### config.mk
export PLATFORM = ihp-sg13g2
export DESIGN_NAME = regfile_rename
export DESIGN_NICKNAME = d
export VERILOG_FILES = /design/src/rtl/regfile_rename.sv
export SDC_FILE = /design/constraint.sdc
export NUM_CORES = 2
export LEC_CHECK = 0
export ABC_AREA = 1
export BUFFER_PORTS_ARGS = -buffer_cell sg13g2_buf_1
export CAP_MARGIN = 15
export CELL_PAD_IN_SITES_DETAIL_PLACEMENT = 0
export CELL_PAD_IN_SITES_GLOBAL_PLACEMENT = 1
export CORE_MARGIN = 20
export CORE_UTILIZATION = 50
export DETAILED_ROUTE_END_ITERATION = 10
export PLACE_DENSITY = 0.89
export REMOVE_ABC_BUFFERS = 1
export SLEW_MARGIN = 0
export SYNTH_ARGS = -nofsm -noshare
export SYNTH_HDL_FRONTEND = slang
export SYNTH_SLANG_ARGS = --single-unit
### constraint.sdc
create_clock -name clk -period 1.7 [get_ports clk]
set_input_delay 0 -clock clk [delete_from_list [all_inputs] [get_ports clk]]
set_output_delay 0 -clock clk [all_outputs]
set_load 0.01 [all_outputs]
### src/rtl/regfile_rename.sv
// rtl/regfile_rename.sv - architectural register file with ROB-tag rename table, commit bypass and flush
module regfile_rename #(
    parameter int XLEN  = 32,
    parameter int NREG  = 32,
    parameter int TAG_W = 4,
    localparam int RW   = $clog2(NREG)
) (
    input  logic             clk,
    input  logic             rst_n,
    input  logic             iss_en,
    input  logic [RW-1:0]    iss_rs1,
    input  logic [RW-1:0]    iss_rs2,
    input  logic [RW-1:0]    iss_rd,
    input  logic [TAG_W-1:0] iss_tag,
    output logic             rd_valid,
    output logic [XLEN-1:0]  rs1_data,
    output logic             rs1_busy,
    output logic [TAG_W-1:0] rs1_tag,
    output logic [XLEN-1:0]  rs2_data,
    output logic             rs2_busy,
    output logic [TAG_W-1:0] rs2_tag,
    input  logic             cm_en,
    input  logic [RW-1:0]    cm_idx,
    input  logic [TAG_W-1:0] cm_tag,
    input  logic [XLEN-1:0]  cm_data,
    input  logic             flush
);

    typedef struct packed {
        logic             busy;
        logic [TAG_W-1:0] tag;
        logic [XLEN-1:0]  data;
    } opnd_t;

    logic [XLEN-1:0]  mem [NREG];
    logic [NREG-1:0]  busy;
    logic [TAG_W-1:0] tag [NREG];

    logic [RW-1:0] s1_i, s2_i, rd_i, cm_i;
    logic          iss_ok, cm_hit;
    opnd_t         op1, op2;

    // Indices beyond the implemented range alias register 0.
    function automatic logic [RW-1:0] eff(input logic [RW-1:0] i);
        return ({1'b0, i} < (RW+1)'(NREG)) ? i : '0;
    endfunction

    function automatic opnd_t lookup(input logic [RW-1:0] i);
        opnd_t o;
        o = '0;
        if (i != '0) begin
            o.data = mem[i];
            if (busy[i]) begin
                if (cm_en && cm_i == i && tag[i] == cm_tag) begin
                    o.data = cm_data;
                end else begin
                    o.busy = 1'b1;
                    o.tag  = tag[i];
                end
            end
        end
        return o;
    endfunction

    always_comb begin
        s1_i   = eff(iss_rs1);
        s2_i   = eff(iss_rs2);
        rd_i   = eff(iss_rd);
        cm_i   = eff(cm_idx);
        iss_ok = iss_en && !flush;
        cm_hit = cm_en && (cm_i != '0);
        op1    = lookup(s1_i);
        op2    = lookup(s2_i);
    end

    // Order matters: issue overrides commit's busy clear, flush overrides both.
    always_ff @(posedge clk or negedge rst_n) begin
        if (!rst_n) begin
            busy <= '0;
            for (int i = 0; i < NREG; i++) begin
                mem[i] <= '0;
                tag[i] <= '0;
            end
        end else begin
            if (cm_hit) begin
                mem[cm_i] <= cm_data;
                if (busy[cm_i] && tag[cm_i] == cm_tag) begin
                    busy[cm_i] <= 1'b0;
                end
            end
            if (iss_ok && rd_i != '0) begin
                busy[rd_i] <= 1'b1;
                tag[rd_i]  <= iss_tag;
            end
            if (flush) begin
                busy <= '0;
                for (int i = 0; i < NREG; i++) begin
                    tag[i] <= '0;
                end
            end
        end
    end

    always_ff @(posedge clk or negedge rst_n) begin
        if (!rst_n) begin
            rd_valid <= 1'b0;
            rs1_data <= '0;
            rs1_busy <= 1'b0;
            rs1_tag  <= '0;
            rs2_data <= '0;
            rs2_busy <= 1'b0;
            rs2_tag  <= '0;
        end else begin
            rd_valid <= iss_ok;
            if (iss_ok) begin
                rs1_data <= op1.data;
                rs1_busy <= op1.busy;
                rs1_tag  <= op1.tag;
                rs2_data <= op2.data;
                rs2_busy <= op2.busy;
                rs2_tag  <= op2.tag;
            end
        end
    end

endmodule
# After elaboration in Yosys (flattened, before gate mapping)
# Index checks and enable logic that the tools add are counted.
# totals
reg_bits	1259
out_inout_bits	75
# classes
magnitude_cmp	12
eq_ne	5
mux	45
bitwise_logic	7
reduce_logical	18
# op_table
operator	n
$bwmux 1024	1
$mux 32	11
$bmux 32 s5	2
$mux 128	2
$demux 32 s5	1
$mux 37	4
$bwmux 128	1
$bmux 4 s5	3
$and 32x32->32	1
$not 32->32	1
$or 32x32->32	1
$mux 4	7
$ge 6x6->1 const B	4
$lt 5x6->1 const B	4
$not 5->6	4
$demux 4 s5	1
$reduce_bool 5->1	4
$bmux 1 s5	3
$eq 4x4->1	3
$logic_and 1x1->1	12
$lt 6x1->1 const B	2
$demux 1 s5	2
$eq 5x5->1	2
$ge 5x1->1 const B	2
other kinds (4)	9

# Longest topological paths before layout
# depth
depth_word	11
ltp_mapped	23

# Worst setup path before layout
# Ideal clock, no wire load.
# synth_path
path_kind	input port to flip-flop
start	in iss_rs1[2]
end	reg rs1_data[1]
setup_time_ns	0.117
t_arrival_ns	1.372
t_required_ns	1.583
path_slack_ns	0.211
cell_stages	22
path_buffers	7
path_cell_list	buf_8 -> buf_16 -> nor2_2 -> buf_16 -> buf_16 -> a21oi_2 -> nand3_1 -> nand2_1 -> nor2b_2 -> nor2_2 -> nand2_2 -> nand2_1 -> nand2_1 -> nand2_2 -> nor2_2 -> buf_8 -> nand3_1 -> buf_8 -> buf_16 -> nand2_2 -> nand3_1 -> nand2_1
# synth_via
elab_chain_len	9
word_cells_on_any_way	17
cone_classes	eq/ne (2); mux (11); bitwise (1); reduce/logical (3)
# synth_lines
item	line_no	rtl
start, declared	11	input logic [RW-1:0] iss_rs1,
$not 5->6 (implied by the code)	52, 54	
$bmux 4 s5	54	if (cm_en && cm_i == i && tag[i] == cm_tag) begin
$mux 4 (implied by the code) (2 in a row)	54	
$eq 4x4->1	54	
$logic_and 1x1->1	54	
$mux 32	54	
$mux 37	53	if (busy[i]) begin
$mux 37 *	51	if (i != '0) begin
end signal, assigned	116	rs1_data <= op1.data;
end, declared	16	output logic [XLEN-1:0] rs1_data,
# Every way passes the cells marked *; elsewhere a longest branch is shown, timed or not. The select of a mux whose other input is x is not followed.
# A chain may end at the register's enable or synchronous reset.

# Worst setup path in the final report
# layout_path
start	reg tag[105] in the netlist's numbering
end	reg rs2_data[0]
# layout_via
elab_chain_len	8
# layout_lines
item	line_no	rtl
start, declared	37	logic [TAG_W-1:0] tag [NREG];
start signal, assigned by index	93	tag[rd_i] <= iss_tag;
$bmux 4 s5	54	
$mux 4 (implied by the code) (2 in a row)	54	
$eq 4x4->1	54	
$logic_and 1x1->1	54	
$mux 32	54	
$mux 37	53	
$mux 37	51	
end signal, assigned	119	rs2_data <= op2.data;
end, declared	19	output logic [XLEN-1:0] rs2_data,
# No other way between the ends. The select of a mux whose other input is x is not followed.

==> summary.md <==
| Metric | Value |
|---|---|
| Row count | 132 |
| Dpl hpwl | 313.7 mm |
| Via density | 7.427 |
| Initial antenna violation count | 2 |
| Avg Cell Area, Syn | 14.39 um2 |
| Metal4 WL | 48.76 mm |
| Critical Setup Path Class | reg -> reg |
| Hold Path Class | in -> reg |
| Worst setup SP type | flip-flop |
| Vias | 75550 |
| Inserted Diodes | 0 |
| XOR/XNOR Fraction of Synth Area | 0.05738% |
| Drt total wl | 405.1 mm |
| Gr usage total | 17.04% |
| Post-synthesis simple-gate area fraction | 18.04% |
| Fraction of layout cells with a size suffix above 1 | 12.27% |
| Crit-path leading delay family | simple AND/OR/NAND/NOR gates |
| Drt initial violations | 7862 |
| CP max-delay cell | dfrbpq_2 |
| Power, Total | 0.08696 W |
| Wire length on Metal2 | 168.0 mm |
| Mux share of post-synthesis cell area | 0.07173% |
| TNS Setup | -1.073 ns |
| CTS Buf Count | 203 |
| Vias in the first global route | 69970 |
| Pleak | 7377 nW |
| Worst slew pin tran | 0.5210 ns |
| Total Nets Final | 10230 |
| Die span in y | 543.0 um |
| Tcrit/Tclk final | 104.3% |
| Clock root cell | buf_16 |
| Cell mode on critical path | nand3_1 |
| Outcome | finished, violations left |
| Worst setup EP type | flip-flop |
| Global-route wire length before repair | 576.1 mm |
| Final Skew | 0.01266 ns |
| DR top layer | Metal5 |
| CP max FO | 4 |
| Bufs and invs on worst path | 4 |
| Clock Latency Late Sink | 0.44 ns |
| Max-fanout violation count | 1 |
| Synthesized flop and latch total | 1227 |
| Final Max Slew Viols | 0 |
| RSZ-0062 raised after global routing | true |
| Setup Slack @ Placement | -0.5582 ns |
| Antenna-violating nets left | 0 |
| Initial Utilization | 50.44% |
| Fill cells | 13020 |
| WHS | 0.1069 ns |
| Largest stage delay on the critical path | 0.19 ns |
| Power per cell area | 576.4 nW/um2 |
| Final setup margin | -0.07307 ns |
| Post-Layout Cell Count | 10170 |
| Worst-case vdd ir drop | 0.02522 V |
| Final hold violation count | 0 |
| Predominant post-synthesis flop cell | dfrbpq_1 |
| Largest net degree at the start of global routing | 17 |
| Main combinational cell family by area after synthesis | compound AO/OA/AOI/OAI gates |
| Num ports | 140 |
| Clk buf depth | 4 |
| Clock-pin slew on the worst setup and hold paths | 0.02 ns |
| H-tree lvl count | 5 |
| Pre-antenna DRT Iters | 5 |
| DR DRC count | 0 |
| Die Wd | 543.0 um |
| Yosys warns | 1 |
| Die area | 294800 um2 |
| Metal3 wire length | 184.3 mm |
| Mapped Area | 126500 um2 |
| Dpl cells | 9907 |
| MaxCap Viol Count | 0 |
| Worst slew margin | 79.22% |
| Drt wl/cell | 39.83 um |
| Global route total overflow | 0 |
| Placeable Area | 250800 um2 |
| Minimum clock period | 1.773 ns |
| Max Freq | 0.5640 GHz |
| Worst Path Arrival | 2.08 ns |
| Gpl congestion | 0.5780 |
| Compound-Gate Fraction of Synth Area | 24.15% |
| CTS tree | done |
| Port Buffers | 139 |
| Worst path cell trace | inv_2 > buf_2 > a21oi_2 > nand2_2 > nand3_1 > nor2b_2 > nand2_2 > nand3_1 > nand3_1 > nor2b_2 > nand3_1 > buf_4 > buf_4 > nand2_1 > nand3_1 > nand2_1 |
| Worst Path Required | 2.01 ns |
| Violated checks | max-fanout violations, negative setup slack |
| Synth Instances | 8790 |
| Area growth syn-to-layout | 19.28% |
| Sequential fraction of the synthesis area | 47.53% |
| Sink Count | 1227 |
| Yosys cell types | 35 |
| # setup viols final | 43 |
| N_taps | 0 |
## timing repair
item / in CTS / in global routing
setup endpoints to repair: 75 / 100
endpoints found under the hold margin: 511 / 0
gates cloned: 0 / 0
setup buffers: 8 / 13
hold buffers: 40 / 0
pin swaps: 31 / 79
gates resized for setup: 80 / 158
## power by group
group          total (W)  switching [W]  internal, W
Combinational     0.0109        0.00680      0.00410
Sequential        0.0487        0.00265       0.0461
Clock             0.0273        0.00934       0.0180
## tightest hold or removal path, cell delays in order
cell     delay (ns)
buf_1          0.09
nor3_1         0.07
inv_1          0.09
nor2_1         0.07
inv_1          0.10
o21ai_1        0.07
## logic make-up after synthesis
group	count (synthesis)
DFF	1227
and+or+nand+nor	2871
muxes	5
buffers and inverters	1483
xor gates and xnor gates	5
AOI/OAI and AO/OA	3199
## cell usage after synthesis, types with 49 or more instances
cell type | n | area [um2]
buf_8 | 65 | 1533
nand2_2 | 49 | 533.4
dfrbpq_1 | 1227 | 60110
nand2_1 | 1150 | 8346
inv_1 | 533 | 2901
a21oi_1 | 1455 | 13200
o21ai_1 | 1170 | 10610
nand3_1 | 509 | 4618
nor2_1 | 884 | 6416
buf_1 | 346 | 2511
buf_4 | 97 | 1408
nand4_1 | 81 | 881.8
nor3_1 | 69 | 626.0
buf_2 | 398 | 3611
a221oi_1 | 122 | 1771
a22oi_1 | 430 | 4665
## registers in the layout, indices dropped and copies added, names as in the netlist
signal    flops
busy         32
rs2_data     32
rs1_busy      1
rd_valid      1
tag         128
rs1_data     32
mem         992
rs2_tag       4
rs1_tag       4
rs2_busy      1
## cell usage in the layout, fill, tap and decap left out, types with 81 or more instances in the layout
cell and count:
nand2_1 1113, nand4_1 81, nor2_1 859, dfrbpq_1 1163, o21ai_1 1170, nand2_2 86, buf_16 286, a21oi_1 1428
buf_8 259, buf_4 96, buf_2 273, nand3_1 509, a22oi_1 430, a221oi_1 122, inv_1 503, buf_1 1346
## layout make-up
| cell class | instances | area, um2 | area share (%) |
|---|---|---|---|
| Timing Repair Buffer | 2090 | 23850 | 15.81 |
| Multi-Input combinational cell | 6080 | 53970 | 35.77 |
| Clock buffer | 210 | 9526 | 6.313 |
| Inverter | 565 | 3320 | 2.201 |
| Sequential cell | 1227 | 60230 | 39.91 |
## stage by stage
| stage | util [%] | instance area (um2) |
|---|---|---|
| floorplan | - | 116900 |
| global placement | 55.74 | 139800 |
| detailed placement | 55.74 | 139800 |
| CTS | 59.93 | 150300 |
| global route | 60.17 | 150900 |
| finish | 60.17 | 150900 |
## path summary, 6_finish.rpt
| kind | start | end | slack (ns) | depth (start not counted) |
|---|---|---|---|---|
| min reg2reg | rs2_data[4] | rs2_data[4] | 0.29 | 2 |
| min | iss_rd[3] | busy[4] | 0.11 | 6 |
| min in group asynchronous | rst_n | mem[616] | 0.41 | 4 |
| max | tag[105] | rs2_data[0] | -0.07 | 16 |
| max reg2reg | tag[105] | rs2_data[0] | -0.07 | 16 |
| max in group asynchronous | rst_n | busy[29] | 0.61 | 6 |
## per-layer routing
layer	vias to the layer above	GRT usage (%)
Metal5	-	0.2607
Metal4	304	2.686
Metal3	5714	28.33
Metal2	35630	37.95
Metal1	33900	-
Note: power is estimated with default switching activity, not from simulation.
